==> src/rtl/coin_pkg.sv <==
// coin_pkg: shared definitions for the coin input front end.
//   coin_code_e  - 2-bit code stored in the coin queue
//   VALUE_*      - credit value of each coin
//   coin_value() - code to credit value
package coin_pkg;

    typedef enum logic [1:0] {
        COIN_NICKEL  = 2'd0,
        COIN_DIME    = 2'd1,
        COIN_QUARTER = 2'd2
    } coin_code_e;

    localparam int unsigned VALUE_NICKEL  = 5;
    localparam int unsigned VALUE_DIME    = 10;
    localparam int unsigned VALUE_QUARTER = 25;

    function automatic int unsigned coin_value(coin_code_e code);
        case (code)
            COIN_NICKEL:  return VALUE_NICKEL;
            COIN_DIME:    return VALUE_DIME;
            COIN_QUARTER: return VALUE_QUARTER;
            default:      return 0;
        endcase
    endfunction

endpackage

==> src/rtl/coin_debounce.sv <==
// coin_debounce: 2-FF synchroniser, stability counter and rising-edge
// event for a single raw sensor/button line.
//   sys_clk, sys_rst_n : clock, asynchronous active-low reset
//   raw                : asynchronous input line
//   rise               : one-cycle pulse when the debounced level goes 0->1
module coin_debounce #(
    parameter int unsigned DEBOUNCE_CYCLES = 200_000
) (
    input  logic sys_clk,
    input  logic sys_rst_n,
    input  logic raw,
    output logic rise
);

    localparam int unsigned CW = (DEBOUNCE_CYCLES < 2) ? 1 : $clog2(DEBOUNCE_CYCLES);
    localparam logic [CW-1:0] LAST = CW'(DEBOUNCE_CYCLES - 1);

    logic          sync1, sync2, level;
    logic [CW-1:0] cnt;

    // The level flips on the DEBOUNCE_CYCLES-th consecutive cycle of
    // disagreement; rise is registered alongside the flip.
    always_ff @(posedge sys_clk or negedge sys_rst_n) begin
        if (!sys_rst_n) begin
            sync1 <= 1'b0;
            sync2 <= 1'b0;
            level <= 1'b0;
            cnt   <= '0;
            rise  <= 1'b0;
        end else begin
            sync1 <= raw;
            sync2 <= sync1;
            rise  <= 1'b0;
            if (sync2 != level) begin
                if (cnt == LAST) begin
                    level <= sync2;
                    rise  <= sync2;
                    cnt   <= '0;
                end else begin
                    cnt <= cnt + CW'(1);
                end
            end else begin
                cnt <= '0;
            end
        end
    end

endmodule

==> src/rtl/coin_input_conditioner.sv <==
// coin_input_conditioner: debounces coin sensors and the cancel button,
// queues accepted coins and paces single-cycle pulses to the vending FSM.
//   sys_clk, sys_rst_n      : clock, asynchronous active-low reset
//   coin_*_raw, cancel_raw  : raw asynchronous lines
//   ready                   : downstream can take a coin pulse this cycle
//   nickel/dime/quarter     : one-cycle credit pulses (mutually exclusive)
//   cancel                  : one-cycle cancel pulse
//   coin_reject             : one-cycle diverter pulse for uncredited coins
//   fifo_level              : number of queued coins
// Optional (macro COIN_INPUT_COUNT_EN): cnt_nickel/dime/quarter/reject,
// 16-bit saturating pulse counters cleared only by reset.
module coin_input_conditioner
    import coin_pkg::*;
#(
    parameter int unsigned DEBOUNCE_CYCLES = 200_000,
    parameter int unsigned GAP_CYCLES      = 4,
    parameter int unsigned FIFO_DEPTH      = 4
) (
    input  logic                          sys_clk,
    input  logic                          sys_rst_n,
    input  logic                          coin_nickel_raw,
    input  logic                          coin_dime_raw,
    input  logic                          coin_quarter_raw,
    input  logic                          cancel_raw,
    input  logic                          ready,
    output logic                          nickel,
    output logic                          dime,
    output logic                          quarter,
    output logic                          cancel,
    output logic                          coin_reject,
`ifdef COIN_INPUT_COUNT_EN
    output logic [15:0]                   cnt_nickel,
    output logic [15:0]                   cnt_dime,
    output logic [15:0]                   cnt_quarter,
    output logic [15:0]                   cnt_reject,
`endif
    output logic [$clog2(FIFO_DEPTH):0]   fifo_level
);

    localparam int unsigned AW = $clog2(FIFO_DEPTH);
    localparam int unsigned LW = AW + 1;
    localparam int unsigned GW = (GAP_CYCLES < 1) ? 1 : $clog2(GAP_CYCLES + 1);

    logic ev_nickel, ev_dime, ev_quarter, ev_cancel;

    coin_debounce #(.DEBOUNCE_CYCLES(DEBOUNCE_CYCLES)) u_db_nickel (
        .sys_clk(sys_clk), .sys_rst_n(sys_rst_n), .raw(coin_nickel_raw), .rise(ev_nickel));
    coin_debounce #(.DEBOUNCE_CYCLES(DEBOUNCE_CYCLES)) u_db_dime (
        .sys_clk(sys_clk), .sys_rst_n(sys_rst_n), .raw(coin_dime_raw), .rise(ev_dime));
    coin_debounce #(.DEBOUNCE_CYCLES(DEBOUNCE_CYCLES)) u_db_quarter (
        .sys_clk(sys_clk), .sys_rst_n(sys_rst_n), .raw(coin_quarter_raw), .rise(ev_quarter));
    coin_debounce #(.DEBOUNCE_CYCLES(DEBOUNCE_CYCLES)) u_db_cancel (
        .sys_clk(sys_clk), .sys_rst_n(sys_rst_n), .raw(cancel_raw), .rise(ev_cancel));

    // pend/grant are indexed by coin code: [0]=nickel [1]=dime [2]=quarter
    logic [2:0]    pend, grant;
    coin_code_e    push_code, head;
    coin_code_e    fifo_mem [FIFO_DEPTH];
    logic [AW-1:0] wr_ptr, rd_ptr;
    logic [GW-1:0] gap;
    logic          empty, full, pop, push, drop, flushed;
    logic          nx_nickel, nx_dime, nx_quarter, nx_cancel, nx_reject;

    always_comb begin
        grant     = 3'b000;
        push_code = COIN_NICKEL;
        if (pend[2]) begin
            grant = 3'b100; push_code = COIN_QUARTER;
        end else if (pend[1]) begin
            grant = 3'b010; push_code = COIN_DIME;
        end else if (pend[0]) begin
            grant = 3'b001; push_code = COIN_NICKEL;
        end
        empty = (fifo_level == '0);
        full  = (fifo_level == LW'(FIFO_DEPTH));
        head  = fifo_mem[rd_ptr];
        // cancel wins over everything queued this cycle
        pop   = !empty && ready && (gap == '0) && !ev_cancel;
        push  = (|pend) && (!full || pop) && !ev_cancel;
        drop  = (|pend) && full && !pop && !ev_cancel;
        // coins arriving alongside a cancel are discarded too, so they count
        flushed    = !empty || (|pend) || ev_nickel || ev_dime || ev_quarter;
        nx_nickel  = pop && (head == COIN_NICKEL);
        nx_dime    = pop && (head == COIN_DIME);
        nx_quarter = pop && (head == COIN_QUARTER);
        nx_cancel  = ev_cancel;
        nx_reject  = ev_cancel ? flushed : drop;
    end

    always_ff @(posedge sys_clk) begin
        if (push) fifo_mem[wr_ptr] <= push_code;
    end

    always_ff @(posedge sys_clk or negedge sys_rst_n) begin
        if (!sys_rst_n) begin
            pend        <= '0;
            wr_ptr      <= '0;
            rd_ptr      <= '0;
            fifo_level  <= '0;
            gap         <= '0;
            nickel      <= 1'b0;
            dime        <= 1'b0;
            quarter     <= 1'b0;
            cancel      <= 1'b0;
            coin_reject <= 1'b0;
        end else begin
            nickel      <= nx_nickel;
            dime        <= nx_dime;
            quarter     <= nx_quarter;
            cancel      <= nx_cancel;
            coin_reject <= nx_reject;
            if (ev_cancel) begin
                pend       <= '0;
                wr_ptr     <= '0;
                rd_ptr     <= '0;
                fifo_level <= '0;
                gap        <= '0;
            end else begin
                // the granted bit is consumed whether pushed or dropped
                pend <= (pend & ~grant) | {ev_quarter, ev_dime, ev_nickel};
                if (push) wr_ptr <= wr_ptr + AW'(1);
                if (pop)  rd_ptr <= rd_ptr + AW'(1);
                case ({push, pop})
                    2'b10:   fifo_level <= fifo_level + LW'(1);
                    2'b01:   fifo_level <= fifo_level - LW'(1);
                    default: fifo_level <= fifo_level;
                endcase
                if (pop)
                    gap <= GW'(GAP_CYCLES);
                else if (gap != '0)
                    gap <= gap - GW'(1);
            end
        end
    end

`ifdef COIN_INPUT_COUNT_EN
    always_ff @(posedge sys_clk or negedge sys_rst_n) begin
        if (!sys_rst_n) begin
            cnt_nickel  <= '0;
            cnt_dime    <= '0;
            cnt_quarter <= '0;
            cnt_reject  <= '0;
        end else begin
            if (nx_nickel  && cnt_nickel  != 16'hFFFF) cnt_nickel  <= cnt_nickel  + 16'd1;
            if (nx_dime    && cnt_dime    != 16'hFFFF) cnt_dime    <= cnt_dime    + 16'd1;
            if (nx_quarter && cnt_quarter != 16'hFFFF) cnt_quarter <= cnt_quarter + 16'd1;
            if (nx_reject  && cnt_reject  != 16'hFFFF) cnt_reject  <= cnt_reject  + 16'd1;
        end
    end
`endif

endmodule
==> config.mk <==
export PLATFORM = asap7
export DESIGN_NAME = coin_input_conditioner
export DESIGN_NICKNAME = d
export VERILOG_FILES = /design/src/rtl/coin_pkg.sv /design/src/rtl/coin_debounce.sv /design/src/rtl/coin_input_conditioner.sv
export SDC_FILE = /design/constraint.sdc
export NUM_CORES = 1
export LEC_CHECK = 0
export BUFFER_PORTS_ARGS = -buffer_cell BUFx2_ASAP7_75t_R
export CAP_MARGIN = 20
export CORE_MARGIN = 0.75
export CORE_UTILIZATION = 55
export CORNER = TC
export DETAILED_ROUTE_END_ITERATION = 7
export PLACE_DENSITY = 0.74
export SLEW_MARGIN = 25
export SYNTH_ARGS = -nofsm -noshare
export SYNTH_HDL_FRONTEND = slang
export SYNTH_SLANG_ARGS = --single-unit
==> constraint.sdc <==
# times in ps, capacitances in fF
create_clock -name sys_clk -period 415 [get_ports sys_clk]
set_input_delay 20.75 -clock sys_clk [delete_from_list [all_inputs] [get_ports sys_clk]]
set_output_delay 20.75 -clock sys_clk [all_outputs]
set_load 10 [all_outputs]
==> asap7_excerpts/config.mk <==
# From asap7/config.mk (excerpt)
# A value set with ?= is a default, which the design's own settings replace.
export DONT_USE_CELLS          = *x1p*_ASAP7* *xp*_ASAP7*
export DONT_USE_CELLS          += SDF* ICG*
export PLACE_DENSITY ?= 0.60
export MIN_ROUTING_LAYER       ?= M2
export MIN_CLK_ROUTING_LAYER   ?= M4
export MAX_ROUTING_LAYER       ?= M7
==> asap7_excerpts/tech.lef <==
# From asap7/lef/asap7_tech_1x_201209.lef (excerpt)
LAYER M2
  TYPE ROUTING ;
  DIRECTION HORIZONTAL ;
  WIDTH 0.018 ;
  PITCH 0.045 0.036 ;
END M2
LAYER M3
  TYPE ROUTING ;
  DIRECTION VERTICAL ;
  PITCH 0.036 ;
  WIDTH 0.018 ;
END M3
LAYER M4
  TYPE ROUTING ;
  DIRECTION HORIZONTAL ;
  PITCH 0.048 ;
  WIDTH 0.024 ;
END M4
LAYER M5
  TYPE ROUTING ;
  DIRECTION VERTICAL ;
  PITCH 0.048 ;
  WIDTH 0.024 ;
END M5
LAYER M6
  TYPE ROUTING ;
  DIRECTION HORIZONTAL ;
  PITCH 0.064 ;
  WIDTH 0.032 ;
END M6
LAYER M7
  TYPE ROUTING ;
  DIRECTION VERTICAL ;
  PITCH 0.064 ;
  WIDTH 0.032 ;
  TYPE ROUTING ;
  DIRECTION VERTICAL ;
END M7
# From asap7/lef/asap7sc7p5t_28_R_1x_220121a.lef (excerpt)
SITE asap7sc7p5t
  CLASS CORE ;
  SIZE 0.054 BY 0.270 ;
END asap7sc7p5t
==> asap7_excerpts/setRC.tcl <==
# From asap7/setRC.tcl (excerpt)
# Resistance in kohm and capacitance in fF, per um of wire. Final timing uses extracted values instead.
set_layer_rc -layer M2 -resistance 4.62311E-02 -capacitance 1.84542E-01
set_layer_rc -layer M3 -resistance 3.63251E-02 -capacitance 1.53955E-01
set_layer_rc -layer M4 -resistance 2.03083E-02 -capacitance 1.89434E-01
set_layer_rc -layer M5 -resistance 1.93005E-02 -capacitance 1.71593E-01
set_layer_rc -layer M6 -resistance 1.18619E-02 -capacitance 1.76146E-01
set_layer_rc -layer M7 -resistance 1.25311E-02 -capacitance 1.47030E-01
set_wire_rc -signal -resistance 3.23151E-02 -capacitance 1.73323E-01
set_wire_rc -clock -resistance 5.13971E-02 -capacitance 1.44549E-01
==> asap7_excerpts/cells.lib <==
/* An excerpt, not the whole library; the values are those that the flow read. Cells: for some kinds
   of gate, the type with the most total area after synthesis of the first run. It also covers part
   of the worst setup path after synthesis of the first run. Some of that path's arcs have their
   delay table, in full. Of an arc's conditions, only those that set its delay on the path are kept.
   Further tables are examples, with their first few index points only. Units and nominal
   conditions, the same in each file, are given once. Other cells, attributes and tables are
   omitted. */
/* asap7/lib/NLDM/asap7sc7p5t_SEQ_RVT_TT_nldm_220123.lib */
library (asap7sc7p5t_SEQ_RVT_TT_nldm_220123) {
  delay_model : table_lookup;
  capacitive_load_unit (1,ff);
  leakage_power_unit : "1pW";
  time_unit : "1ps";
  voltage_unit : "1V";
  nom_temperature : 25;
  nom_voltage : 0.7;
  operating_conditions (PVT_0P7V_25C) {
    process : 1;
    temperature : 25;
    voltage : 0.7;
  }
  power_lut_template (passive_power_template_7x1) {
    variable_1 : input_transition_time;
  }
  cell (DFFASRHQNx1_ASAP7_75t_R) {
    area : 0.37908;
    leakage_power () {
      value : 288.555;
    }
    pin (QN) {
      direction : output;
      function : "IQN";
      max_capacitance : 46.08;
    }
    pin (CLK) {
      direction : input;
      capacitance : 0.462899;
      rise_capacitance : 0.462899;
      fall_capacitance : 0.461096;
      internal_power () {
        when : "(!D * !RESETN * !SETN * !QN)";
        rise_power (passive_power_template_7x1) {
          index_1 ("5, 10");
          values ( \
            "0.267014, 0.264108" \
          );
        }
      }
    }
    pin (D) {
      direction : input;
      capacitance : 0.561679;
      rise_capacitance : 0.561679;
      fall_capacitance : 0.558755;
    }
    pin (RESETN) {
      direction : input;
      capacitance : 0.73979;
      rise_capacitance : 0.73979;
      fall_capacitance : 0.737324;
    }
    pin (SETN) {
      direction : input;
      capacitance : 1.07945;
      rise_capacitance : 1.07724;
      fall_capacitance : 1.07945;
    }
    ff (IQN,IQNN) {
      clear : "!SETN";
      clocked_on : "CLK";
      next_state : "!D";
      preset : "!RESETN";
    }
  }
}
/* asap7/lib/NLDM/asap7sc7p5t_SIMPLE_RVT_TT_nldm_211120.lib.gz */
library (asap7sc7p5t_SIMPLE_RVT_TT_nldm_211120) {
  lu_table_template (delay_template_7x7_x1) {
    variable_1 : input_net_transition;
    variable_2 : total_output_net_capacitance;
  }
  power_lut_template (power_template_7x7_x1) {
    variable_1 : input_transition_time;
    variable_2 : total_output_net_capacitance;
  }
  cell (AND2x4_ASAP7_75t_R) {
    area : 0.1458;
    pin (Y) {
      direction : output;
      function : "(A * B)";
      max_capacitance : 184.32;
      timing () {
        related_pin : "B";
        timing_sense : positive_unate;
        timing_type : combinational;
        cell_rise (delay_template_7x7_x1) {
          index_1 ("5, 10, 20, 40, 80, 160, 320");
          index_2 ("2.88, 5.76, 11.52, 23.04, 46.08, 92.16, 184.32");
          values ( \
            "18.6756, 22.2682, 28.5449, 40.2857, 63.2685, 109.031, 200.424", \
            "20.1789, 23.7591, 30.0405, 41.7883, 64.7817, 110.548, 201.936", \
            "23.3771, 26.9482, 33.2286, 44.9868, 67.9941, 113.772, 205.17", \
            "28.2726, 31.9331, 38.3142, 50.109, 73.11, 118.879, 210.289", \
            "34.775, 38.4717, 44.768, 56.6828, 79.77, 125.643, 216.998", \
            "43.2358, 47.1337, 53.5716, 65.3114, 88.4222, 134.665, 225.958", \
            "53.4335, 57.8262, 64.5998, 76.3532, 99.2799, 145.099, 236.736" \
          );
        }
      }
    }
    pin (A) {
      direction : input;
      capacitance : 1.02282;
      rise_capacitance : 1.02282;
      fall_capacitance : 1.00014;
    }
    pin (B) {
      direction : input;
      capacitance : 0.986417;
      rise_capacitance : 0.98545;
      fall_capacitance : 0.986417;
    }
  }
  cell (AND3x1_ASAP7_75t_R) {
    area : 0.08748;
    leakage_power () {
      value : 100.76;
    }
    pin (Y) {
      direction : output;
      function : "(A * B * C)";
      max_capacitance : 46.08;
      internal_power () {
        related_pin : "C";
        rise_power (power_template_7x7_x1) {
          index_1 ("5, 10, 20");
          index_2 ("0.72, 1.44");
          values ( \
            "0.0961498, 0.100344", \
            "0.092988, 0.09699", \
            "0.0883267, 0.0919577" \
          );
        }
      }
    }
    pin (A) {
      direction : input;
      capacitance : 0.589755;
      rise_capacitance : 0.589102;
      fall_capacitance : 0.589755;
    }
    pin (B) {
      direction : input;
      capacitance : 0.553015;
      rise_capacitance : 0.553015;
      fall_capacitance : 0.541101;
    }
    pin (C) {
      direction : input;
      capacitance : 0.55229;
      rise_capacitance : 0.55229;
      fall_capacitance : 0.539277;
    }
  }
  cell (NAND2x1_ASAP7_75t_R) {
    area : 0.08748;
    leakage_power () {
      value : 91.2355;
    }
    pin (Y) {
      direction : output;
      function : "(!A) + (!B)";
      max_capacitance : 46.08;
    }
    pin (A) {
      direction : input;
      capacitance : 0.990183;
      rise_capacitance : 0.990183;
      fall_capacitance : 0.953971;
    }
    pin (B) {
      direction : input;
      capacitance : 0.990331;
      rise_capacitance : 0.988843;
      fall_capacitance : 0.990331;
    }
  }
  cell (OR3x1_ASAP7_75t_R) {
    area : 0.08748;
    leakage_power () {
      value : 98.7865;
    }
    pin (Y) {
      direction : output;
      function : "(A) + (B) + (C)";
      max_capacitance : 46.08;
    }
    pin (A) {
      direction : input;
      capacitance : 0.591509;
      rise_capacitance : 0.591509;
      fall_capacitance : 0.589412;
    }
    pin (B) {
      direction : input;
      capacitance : 0.553062;
      rise_capacitance : 0.541743;
      fall_capacitance : 0.553062;
    }
    pin (C) {
      direction : input;
      capacitance : 0.553348;
      rise_capacitance : 0.540973;
      fall_capacitance : 0.553348;
    }
  }
  cell (XOR2x2_ASAP7_75t_R) {
    area : 0.16038;
    pin (Y) {
      direction : output;
      function : "(A * !B) + (!A * B)";
      max_capacitance : 92.16;
      timing () {
        related_pin : "B";
        timing_sense : negative_unate;
        timing_type : combinational;
        when : "A";
        cell_rise (delay_template_7x7_x1) {
          index_1 ("5, 10, 20, 40, 80, 160, 320");
          index_2 ("1.44, 2.88, 5.76, 11.52, 23.04, 46.08, 92.16");
          values ( \
            "32.5345, 36.3248, 42.84, 54.7157, 77.7193, 123.356, 214.509", \
            "34.2749, 38.0655, 44.5554, 56.4433, 79.4343, 125.095, 216.234", \
            "37.7394, 41.5295, 48.0387, 59.902, 82.9035, 128.555, 219.702", \
            "43.6157, 47.4716, 53.9766, 65.8144, 88.7999, 134.452, 225.6", \
            "52.0016, 55.7896, 62.2897, 74.1808, 97.1982, 142.854, 233.986", \
            "63.9462, 67.7605, 74.2719, 86.1931, 109.219, 154.952, 246.014", \
            "81.2097, 85.0174, 91.5746, 103.507, 126.559, 172.199, 263.328" \
          );
        }
      }
    }
    pin (A) {
      direction : input;
      capacitance : 0.920837;
      rise_capacitance : 0.839147;
      fall_capacitance : 0.920837;
    }
    pin (B) {
      direction : input;
      capacitance : 0.972031;
      rise_capacitance : 0.972031;
      fall_capacitance : 0.964337;
    }
  }
}
* Use of the excerpt's cells after synthesis of the first run
** Instances and area
- DFFASRHQNx1 :: number 106, area of all instances 40.182 um2
- AND3x1 :: number 67, area of all instances 5.861 um2
- NAND2x1 :: number 62, area of all instances 5.424 um2
- OR3x1 :: number 31, area of all instances 2.712 um2
- XOR2x2 :: number 14, area of all instances 2.245 um2
- AND2x4 :: number 1, area of all instances 0.146 um2
- types not in the excerpt (22) :: number 229, area of all instances 21.885 um2
- total :: number 510, area of all instances 78.455 um2

* Slew, load and delay along the worst setup path after synthesis of the first run
Ideal clock, no wire load.
** Start of the path
- Kind :: reg2reg
- Launch clock arrival :: 0.0 ps
** Arc by arc
- DFFASRHQNx1 :: arc CLK->QN, edge in and out rise->fall, input transition 0.0 ps, fanout 5, load 3.45 fF, cell delay 68.1 ps
- OR5x1 :: arc E->Y, edge in and out fall->fall, input transition 41.8 ps, fanout 1, load 0.63 fF, cell delay 51.3 ps
- BUFx3 :: arc A->Y, edge in and out fall->fall, input transition 15.5 ps, fanout 7, load 5.05 fF, cell delay 25.4 ps
- OR5x1 :: arc D->Y, edge in and out fall->fall, input transition 16.0 ps, fanout 6, load 3.68 fF, cell delay 62.1 ps
- OR5x1 :: arc E->Y, edge in and out fall->fall, input transition 36.9 ps, fanout 4, load 3.01 fF, cell delay 63.5 ps
- XOR2x2 :: arc B->Y, edge in and out fall->rise, input transition 32.5 ps, fanout 1, load 0.99 fF, cell delay 40.2 ps
- AND2x4 :: arc B->Y, edge in and out rise->rise, input transition 11.3 ps, fanout 1, load 0.56 fF, cell delay 17.7 ps
** End of the path
- Data arrival time :: 328.4 ps
- Data required time :: 396.5 ps
- Slack :: 68.1 ps

==> results.ini, run 1 <==
[status]
status = finished, final reports clean

[setup_path]
reg2reg_depth = 5
cp_top_family = simple AND/OR/NAND/NOR gates
worstPathCellList = OR5x1 > OR5x1 > OR3x1 > XOR2x2 > AND2x2
cp-end-kind = register
timing.rr.end = u_db_cancel.cnt[15]
crit_required_ps = 478
slowest_stage = OR5x1
critPathLaunchType = register
path_class = reg -> reg
path_max_fanout = 9
path_buf_inv = 0
cp_slowest_stage_delay_ps = 83
cp.arrival_ps = 421
rr_startpoint = u_db_cancel.cnt[0]
crit_top_cell = OR5x1
rrSetupSlack_ps = 56

[routing]
m3_length_um = 634
highest_layer = M5
routed_wl_mm = 1.181
vias_per_cell = 6.671
drt_iter0_markers = 129
m4_length_um = 78
routedWlPerCell_um = 1.556
dr.pass1.iters = 4
drt-m2-wl_um = 450
vias = 5063
ant_nets = 0
remaining_drc_errors = 0

[synth]
synthTopCellsByCount = DFFASRHQNx1, AND3x1, NAND2x1
synth_cell_types = 28
seq_area_frac_synth_pct = 54.19
yosys.cell_count.top_type = DFFASRHQNx1
synthDominantCellAreaShare_pct = 51.22
synthAdderAreaFrac_pct = 0
netlist_area_um2 = 78.46
yosysTopAreaCell = DFFASRHQNx1
synth-main-ff-cell = DFFASRHQNx1
synth-simple-area-share_pct = 29.85
synth_comb_area_leader = simple AND/OR/NAND/NOR gates
ys.warnings.count = 1
synth_xor_area_share_pct = 3.903
synth_compound_area_share_pct = 7.824
ys_ff_latch = 114
synth_area_per_cell_um2 = 0.1538
async_flop_share_pct = 92.98
synthCells = 510
synth.top_cells.by_area = DFFASRHQNx1, AND3x1, NAND2x1

[finish]
diodes = 0
fill_cells = 701
layout.nets = 666
drive_above_1_share_pct = 22.35
syn_to_final_growth_pct = 18.51

[clocking]
clkSinkCount = 114
clk_pin_slew_ps = 13
h-tree-depth = 4
cts_tree = built
cts_setup_buffers = 0
numCtsBuffers = 17
clockBufferDepth = 2
clock_latency_ps = 83
cts_root_buf = BUFx4

[timing]
skew_ps = 5.010
rsz0062_at_grt = no
period_needed_ps = 358.9
relSlewSlack_pct = 71.59
post-route-period-util_pct = 86.48
fmax_mhz = 2786
fin_setup_tns_ps = 0
setup_viol = 0
worst-slew-pin-transition_ps = 90.92
hold_slack_ps = 5.969
final-hold-violation-count = 0
finalWorstSetupSlack_ps = 56.10
slew_viol_final = 0

[hold_path]
worstHoldPathType = in -> reg
min_from = ready
hold_path_depth = 4
hold_end = gap[2]

[floorplanning]
rows = 44
initial_core_util_pct = 55.34
ios = 15
dieWidth_um = 13.44
coreArea_um2 = 141.8
die_area_um2 = 180.7
die_h_um = 13.44

[grt]
grt_start_max_net_pins = 63
grt_pass1_vias = 4746
grt_pass1_wl_mm = 2.037
grt_overflow = 0
grt_util_all_layers_pct = 8.690

[place]
routabilityCongestion = 0.5623
dp_hpwl_um = 798.3
dp_slack_ps = 62.62
port_buffers = 14

[power_and_ir_drop]
vdd_drop_max_mv = 2.179
p_leak_nw = 64.62
power_per_cell_area_nw_per_um2 = 7828

[run]
drv_cap = 0

[final cells by class]
cell class / instances / area [um^2] / area share [%]
timing repair buffer: 40 / 3.528 / 3.795
tie: 106 / 4.636 / 4.987
clock inverter: 8 / 0.5978 / 0.6429
clock buffer: 23 / 4.374 / 4.704
multi-input combinational: 331 / 32.62 / 35.08
tap: 88 / 2.566 / 2.760
inverter: 49 / 2.143 / 2.305
sequential: 114 / 42.52 / 45.73
[cell families (layout without fill, tap and decap cells)]
family	Yosys count	in the layout
flops	114	114
simple gates	256	256
compound gates	56	56
xor+xnor	19	19
other cells	1	106
buf+inv	64	120
[cell usage in the layout (no fill, tap or decap), types with 3 or more instances in the layout]
cell,count
BUFx3,3
AND4x1,16
AND3x1,67
AOI21x1,6
OR5x1,12
XOR2x2,14
XNOR2x2,4
OAI21x1,20
NOR2x1,14
DFFASRHQNx1,106
BUFx2,35
OR2x2,19
BUFx8,3
INVx3,7
BUFx10,18
DFFHQNx1,8
OA211x2,9
AO21x1,7
OR4x1,11
INVx1,49
OR3x1,31
NAND2x1,62
TIEHIx1,106
OA21x2,13
AND2x2,18
[flip-flops by register name, indices dropped and copies added (netlist names), 2 cells and up]
name / cells
fifo_level: 3
fifo_mem: 8
gap: 3
pend: 3
rd_ptr: 2
u_db_cancel.cnt: 18
u_db_dime.cnt: 18
u_db_nickel.cnt: 18
u_db_quarter.cnt: 18
wr_ptr: 2
[through the flow]
stage | power [mW] | instances | utilization [%] | area (um^2)
after floorplan | 0.3542 | 615 | - | 83.05
after global placement | 0.3703 | 705 | 60.54 | 85.83
after detailed placement | 0.3727 | 705 | 60.54 | 85.83
after CTS | 0.7307 | 755 | 65.02 | 92.19
after global routing | 0.7528 | 759 | 65.58 | 92.98
final | 0.7278 | 759 | 65.58 | 92.98
[where the power goes]
part	internal (mW)	switching (mW)
clock network	0.221	0.133
logic	0.0529	0.0723
registers	0.227	0.0214
[repair_timing]
action / in CTS / in global routing
endpoints found under the hold margin: 78 / 76
resized for setup: 0 / 0
hold buffers: 19 / 2
[tightest hold or removal path, stage by stage]
cell	delay (ps)
BUFx2	15
AND5x1	34
OAI21x1	20
NAND2x1	11
[metal layers]
metal,up-vias,GRT usage (%)
M1,1931,-
M2,2900,18.55
M3,204,18.29
M4,28,3.411
M5,0,2.311
M6,0,0
M7,-,0
[worst max path at each step]
| stage | endpoint | slack, ps | cells after the start | start |
|---|---|---|---|---|
| 2_1_floorplan | u_db_nickel.cnt[15] | 68 | 6 | u_db_nickel.cnt[0] |
| 3_3_place_gp | u_db_cancel.cnt[15] | 70 | 5 | u_db_cancel.cnt[0] |
| 3_5_place_dp | u_db_cancel.cnt[15] | 63 | 5 | u_db_cancel.cnt[0] |
| 4_1_cts | u_db_cancel.cnt[15] | 59 | 5 | u_db_cancel.cnt[0] |
| 5_1_grt | u_db_cancel.cnt[15] | 50 | 5 | u_db_cancel.cnt[0] |
| 6_report | u_db_cancel.cnt[15] | 56 | 5 | u_db_cancel.cnt[0] |
No activity file was read; power rests on OpenSTA's default activity.
==> inputs of run 2 (changes only) <==
Settings changed: CORE_ASPECT_RATIO from default to 0.7, HOLD_SLACK_MARGIN from default to 8.0.
==> run 2 against run 1 <==
- count of clock-buffer cells in the layout grew 2
- die area up 0.33%
- global-route usage about the same
- combinational power about the same
- critical path depth unchanged
- wire length grew 2.5%
- setup slack worse by 13 ps
- via count fell by 0.69%
==> results.ini, run 2 (same netlist as run 1, synthesis figures left out) <==
[status]
status = finished, final reports clean

[power_and_ir_drop]
internal_power_mw = 0.5077
p_leak_nw = 64.80
switching_share_pct = 31.24
pwr-share-clk_pct = 49.2
power_switching_mw = 0.2307
power_per_cell_area_nw_per_um2 = 7953
p_comb_share_pct = 17.2
vdd_drop_max_mv = 2.767
pwr-share-seq_pct = 33.6

[timing]
rsz0062_at_grt = no
worst-slew-pin-transition_ps = 91.98
fmax_mhz = 2689
relSlewSlack_pct = 71.26
setup_viol = 0
slew_viol_final = 0
post-route-period-util_pct = 89.61
skew_ps = 7.461
finalWorstSetupSlack_ps = 43.11
final-hold-violation-count = 0
period_needed_ps = 371.9
fin_setup_tns_ps = 0

[routing]
remaining_drc_errors = 0
vias = 5028
routedWlPerCell_um = 1.619
ant_nets = 0
drt_iter0_markers = 83
routed_wl_mm = 1.211
vias_per_cell = 6.722
dr.pass1.iters = 4

[clocking]
clockBufferDepth = 2
cts_root_buf = BUFx4
clock_latency_ps = 85
cts_resized = 0
h-tree-depth = 4
clk_pin_slew_ps = 14
clkSinkCount = 114
cts_tree = built
cts_setup_buffers = 0
numCtsBuffers = 17

[setup_path]
path_class = reg -> reg
critPathLaunchType = register
cp.arrival_ps = 433
crit_required_ps = 477
path_max_fanout = 7
cp-end-kind = register
rrSetupSlack_ps = 43

[grt]
grt_util_all_layers_pct = 8.680
grt_start_max_net_pins = 54
grt_pass1_wl_mm = 2.062
grt_overflow = 0
grt_pass1_vias = 4636

[floorplanning]
ios = 15
die_h_um = 11.49
initial_core_util_pct = 56.62
dieWidth_um = 15.78
rows = 36
coreArea_um2 = 138.6
die_area_um2 = 181.3

[place]
port_buffers = 14
dp_slack_ps = 50.86
routabilityCongestion = 0.5271
dp_cells = 688
dp_hpwl_um = 828

[finish]
diodes = 0
drive_above_1_share_pct = 22.93
final_cell_mix = DFFASRHQNx1, TIEHIx1, AND3x1, NAND2x1, INVx1
syn_to_final_growth_pct = 18.34
postLayoutCoreUtil_pct = 67.00
fin_cells = 748
fill_cells = 680
layout.nets = 670

[run]
drv_cap = 0

[hold_path]
worstHoldPathType = in -> async

[run 2: cell types whose count changed in the layout (fill, tap and decap cells not counted), sizes merged]
cell and delta:
INV -1, BUF +6
[run 2: critical path, stage by stage (launching register included)]
cell and delay, ps:
DFFASRHQNx1 75, OR5x1 77, OR5x1 72, OR5x1 66, XOR2x2 42, AND2x4 18
[run 2: power by group through the flow]
stage	logic (mW)	registers, mW	clock network [mW]
2_1_floorplan	0.111	0.243	0
3_3_place_gp	0.119	0.252	0
3_5_place_dp	0.121	0.253	0
4_1_cts	0.125	0.248	0.367
5_1_grt	0.134	0.249	0.379
6_report	0.127	0.248	0.364
[run 2: area by class of cell]
type                       count  area [um^2]  area share [%]
sequential                   114        42.52           45.79
multi-input combinational    331        32.62           35.13
tie                          106        4.636           4.994
clock buffer                  25        4.549           4.899
timing repair buffer          44        3.747           4.036
inverter                      49        2.143           2.308
tap                           72        2.100           2.261
clock inverter                 7       0.5395          0.5810
[run 2: path summary, 6_finish.rpt]
| kind | startpoint | endpoint | cells after the start |
|---|---|---|---|
| max | u_db_nickel.cnt[0] | u_db_nickel.cnt[15] | 5 |
| min | sys_rst_n | u_db_dime.cnt[13] | 6 |
| max reg2reg | u_db_nickel.cnt[0] | u_db_nickel.cnt[15] | 5 |
| min reg2reg | u_db_quarter.sync1 | u_db_quarter.sync2 | 1 |
| max in group asynchronous | sys_rst_n | dime | 8 |
| min in group sys_clk | coin_quarter_raw | u_db_quarter.sync1 | 6 |
[run 2: what timing repair did]
action                                  CTS  global route
endpoints found under the hold margin    58             8
hold buffers                             25             1
endpoints found under the setup margin    0             0
[run 2: routing by layer]
layer / track usage, % / vias up / part of all wire, % / wire, um
M6: 0 / 0 / 0 / 0
M1: - / 1939 / - / -
M3: 16.47 / 224 / 49 / 593
M4: 2.470 / 25 / 8.3 / 100
M5: 2.562 / 0 / 1.7 / 21
M2: 21.55 / 2840 / 41 / 495
M7: 0 / - / 0 / 0
[run 2: metrics by stage]
stage                     cell area, um^2  total power, mW  hold WS, ps
final                               92.85           0.7384        20.88
after CTS                           92.19           0.7402        9.865
after detailed placement            85.28           0.3736        26.25
after global placement              85.28           0.3712        26.22
after global routing                92.85           0.7616        21.26
after floorplan                     83.05           0.3542      -0.4127
==> inputs of run 3 (changes only) <==
Settings changed: BUFFER_PORTS_ARGS -buffer_cell BUFx2_ASAP7_75t_R to default, DONT_BUFFER_PORTS from default to 1, PLACE_DENSITY 0.74 to 0.73.
==> run 3 against run 2 <==
- via count down 1.1%
- die area unchanged
- global-route usage up 0.068 points
- non-clock buffer count down 12
- setup slack better by 3.6 ps
- critical path type unchanged
- critical endpoint unchanged
==> results.ini, run 3 (same netlist as run 1, synthesis figures left out) <==
[setup_path]
cp_top_family = simple AND/OR/NAND/NOR gates
cp-end-kind = register
slowest_stage = OR5x1
path_max_fanout = 7
cp_slowest_stage_delay_ps = 76
worstPathCellList = OR5x1 > OR5x1 > OR5x1 > XOR2x2 > AND2x4
cp.arrival_ps = 430
path_buf_inv = 0
path_class = reg -> reg
crit_top_cell = OR5x1
critPathLaunchType = register
crit_required_ps = 477

[routing]
highest_layer = M5
vias_per_cell = 6.758
drt_iter0_markers = 162
m4_length_um = 116
routed_wl_mm = 1.231
ant_nets = 0
routedWlPerCell_um = 1.673
dr.pass1.iters = 3
m3_length_um = 593
vias = 4974
drt-m2-wl_um = 504
remaining_drc_errors = 0

[hold_path]
worstHoldPathType = in -> async

[run]
drv_cap = 0

[finish]
multi_input_comb_area_um2 = 32.62
drive_above_1_share_pct = 21.54
fill_cells = 708
final_cell_mix = DFFASRHQNx1, TIEHIx1, AND3x1, NAND2x1, INVx1
layout.nets = 658
fin_cells = 736
seq_area_um2 = 42.52
diodes = 0
postLayoutCoreUtil_pct = 66.14
syn_to_final_growth_pct = 16.82

[clocking]
clockBufferDepth = 2
clkSinkCount = 114
cts_root_buf = BUFx4
numCtsBuffers = 17
clk_pin_slew_ps = 15
clock_latency_ps = 84
h-tree-depth = 4
cts_tree = built

[power_and_ir_drop]
power_switching_mw = 0.2383
pwr-share-seq_pct = 33.9
p_comb_share_pct = 16.3
p_leak_nw = 63.04
power_mw = 0.7316
internal_power_mw = 0.4932
vdd_drop_max_mv = 3.261
switching_share_pct = 32.57
pwr-share-clk_pct = 49.8
power_per_cell_area_nw_per_um2 = 7982

[grt]
grt_pass1_wl_mm = 2.079
grt_pass1_vias = 4568
grt_util_all_layers_pct = 8.749
grt_overflow = 0
grt_start_max_net_pins = 107

[timing]
setup_viol = 0
rsz0062_at_grt = no
final-hold-violation-count = 0
period_needed_ps = 368.3
post-route-period-util_pct = 88.75
fmax_mhz = 2715
slew_viol_final = 0
relSlewSlack_pct = 30.48
fin_setup_tns_ps = 0
worst-slew-pin-transition_ps = 222.5
skew_ps = 6.817

[floorplanning]
ios = 15
die_area_um2 = 181.3
coreArea_um2 = 138.6
dieWidth_um = 15.78
initial_core_util_pct = 56.62
rows = 36
die_h_um = 11.49

[status]
status = finished, final reports clean

[place]
routabilityCongestion = 0.5494
dp_hpwl_um = 816.6
dp_cells = 673
port_buffers = 0

[run 3: cell count changes in the layout (fill, tap and decap cells not counted), sizes merged]
| cell | before | now |
|---|---|---|
| BUF | 69 | 54 |
| INV | 56 | 59 |
[run 3: layout make-up]
class                   instances  share of cell area, %
tie cells                     106                  5.059
clock inverters                10                 0.9704
inverters                      49                  2.339
clock buffers                  22                  4.582
multi-input cells             331                  35.59
repair buffers                 32                  2.784
well taps                      72                  2.291
flip-flops and latches        114                  46.39
[run 3: worst register-to-register path: stages, from the launching register on]
cell and delay (ps):
DFFASRHQNx1 75, OR5x1 76, OR5x1 72, OR5x1 66, XOR2x2 42, AND2x4 18
[run 3: worst paths after layout]
check / start / endpoint / slack (ps) / cells after the start
max reg2reg: u_db_nickel.cnt[0] / u_db_nickel.cnt[15] / 47 / 5
min reg2reg: u_db_dime.sync1 / u_db_dime.sync2 / 48 / 1
max in group asynchronous: sys_rst_n / rd_ptr[0] / 319 / 5
min in group sys_clk: ready / nickel / 21 / 4
min: sys_rst_n / u_db_dime.cnt[15] / 7 / 5
max: u_db_nickel.cnt[0] / u_db_nickel.cnt[15] / 47 / 5
[run 3: power groups by stage]
stage                     logic, mW  registers [mW]  clock network [mW]
after floorplan               0.111           0.243                   0
after global placement        0.106           0.252                   0
after detailed placement      0.108           0.252                   0
after CTS                     0.119           0.248               0.367
after global routing          0.125           0.249               0.380
final                         0.119           0.248               0.364
[run 3: what timing repair did]
item,CTS,global route
hold buffers,30,1
setup buffers,0,0
endpoints found under the hold margin,114,5
[run 3: stage by stage]
step           hold WS [ps]  area (um^2)  setup WS [ps]
2_1_floorplan       -0.4127        83.05          68.09
3_3_place_gp          1.816        84.10          59.07
3_5_place_dp          1.297        84.10          54.22
4_1_cts               8.062        91.58          48.79
5_1_grt               18.21        91.65          41.92
6_report              6.930        91.65          46.68
[run 3: layer usage]
| layer | vias to the layer above | GRT usage [%] |
|---|---|---|
| M5 | 0 | 1.814 |
| M7 | - | 0 |
| M3 | 279 | 16.57 |
| M1 | 1914 | - |
| M2 | 2757 | 21.89 |
| M6 | 0 | 0 |
| M4 | 24 | 3.109 |
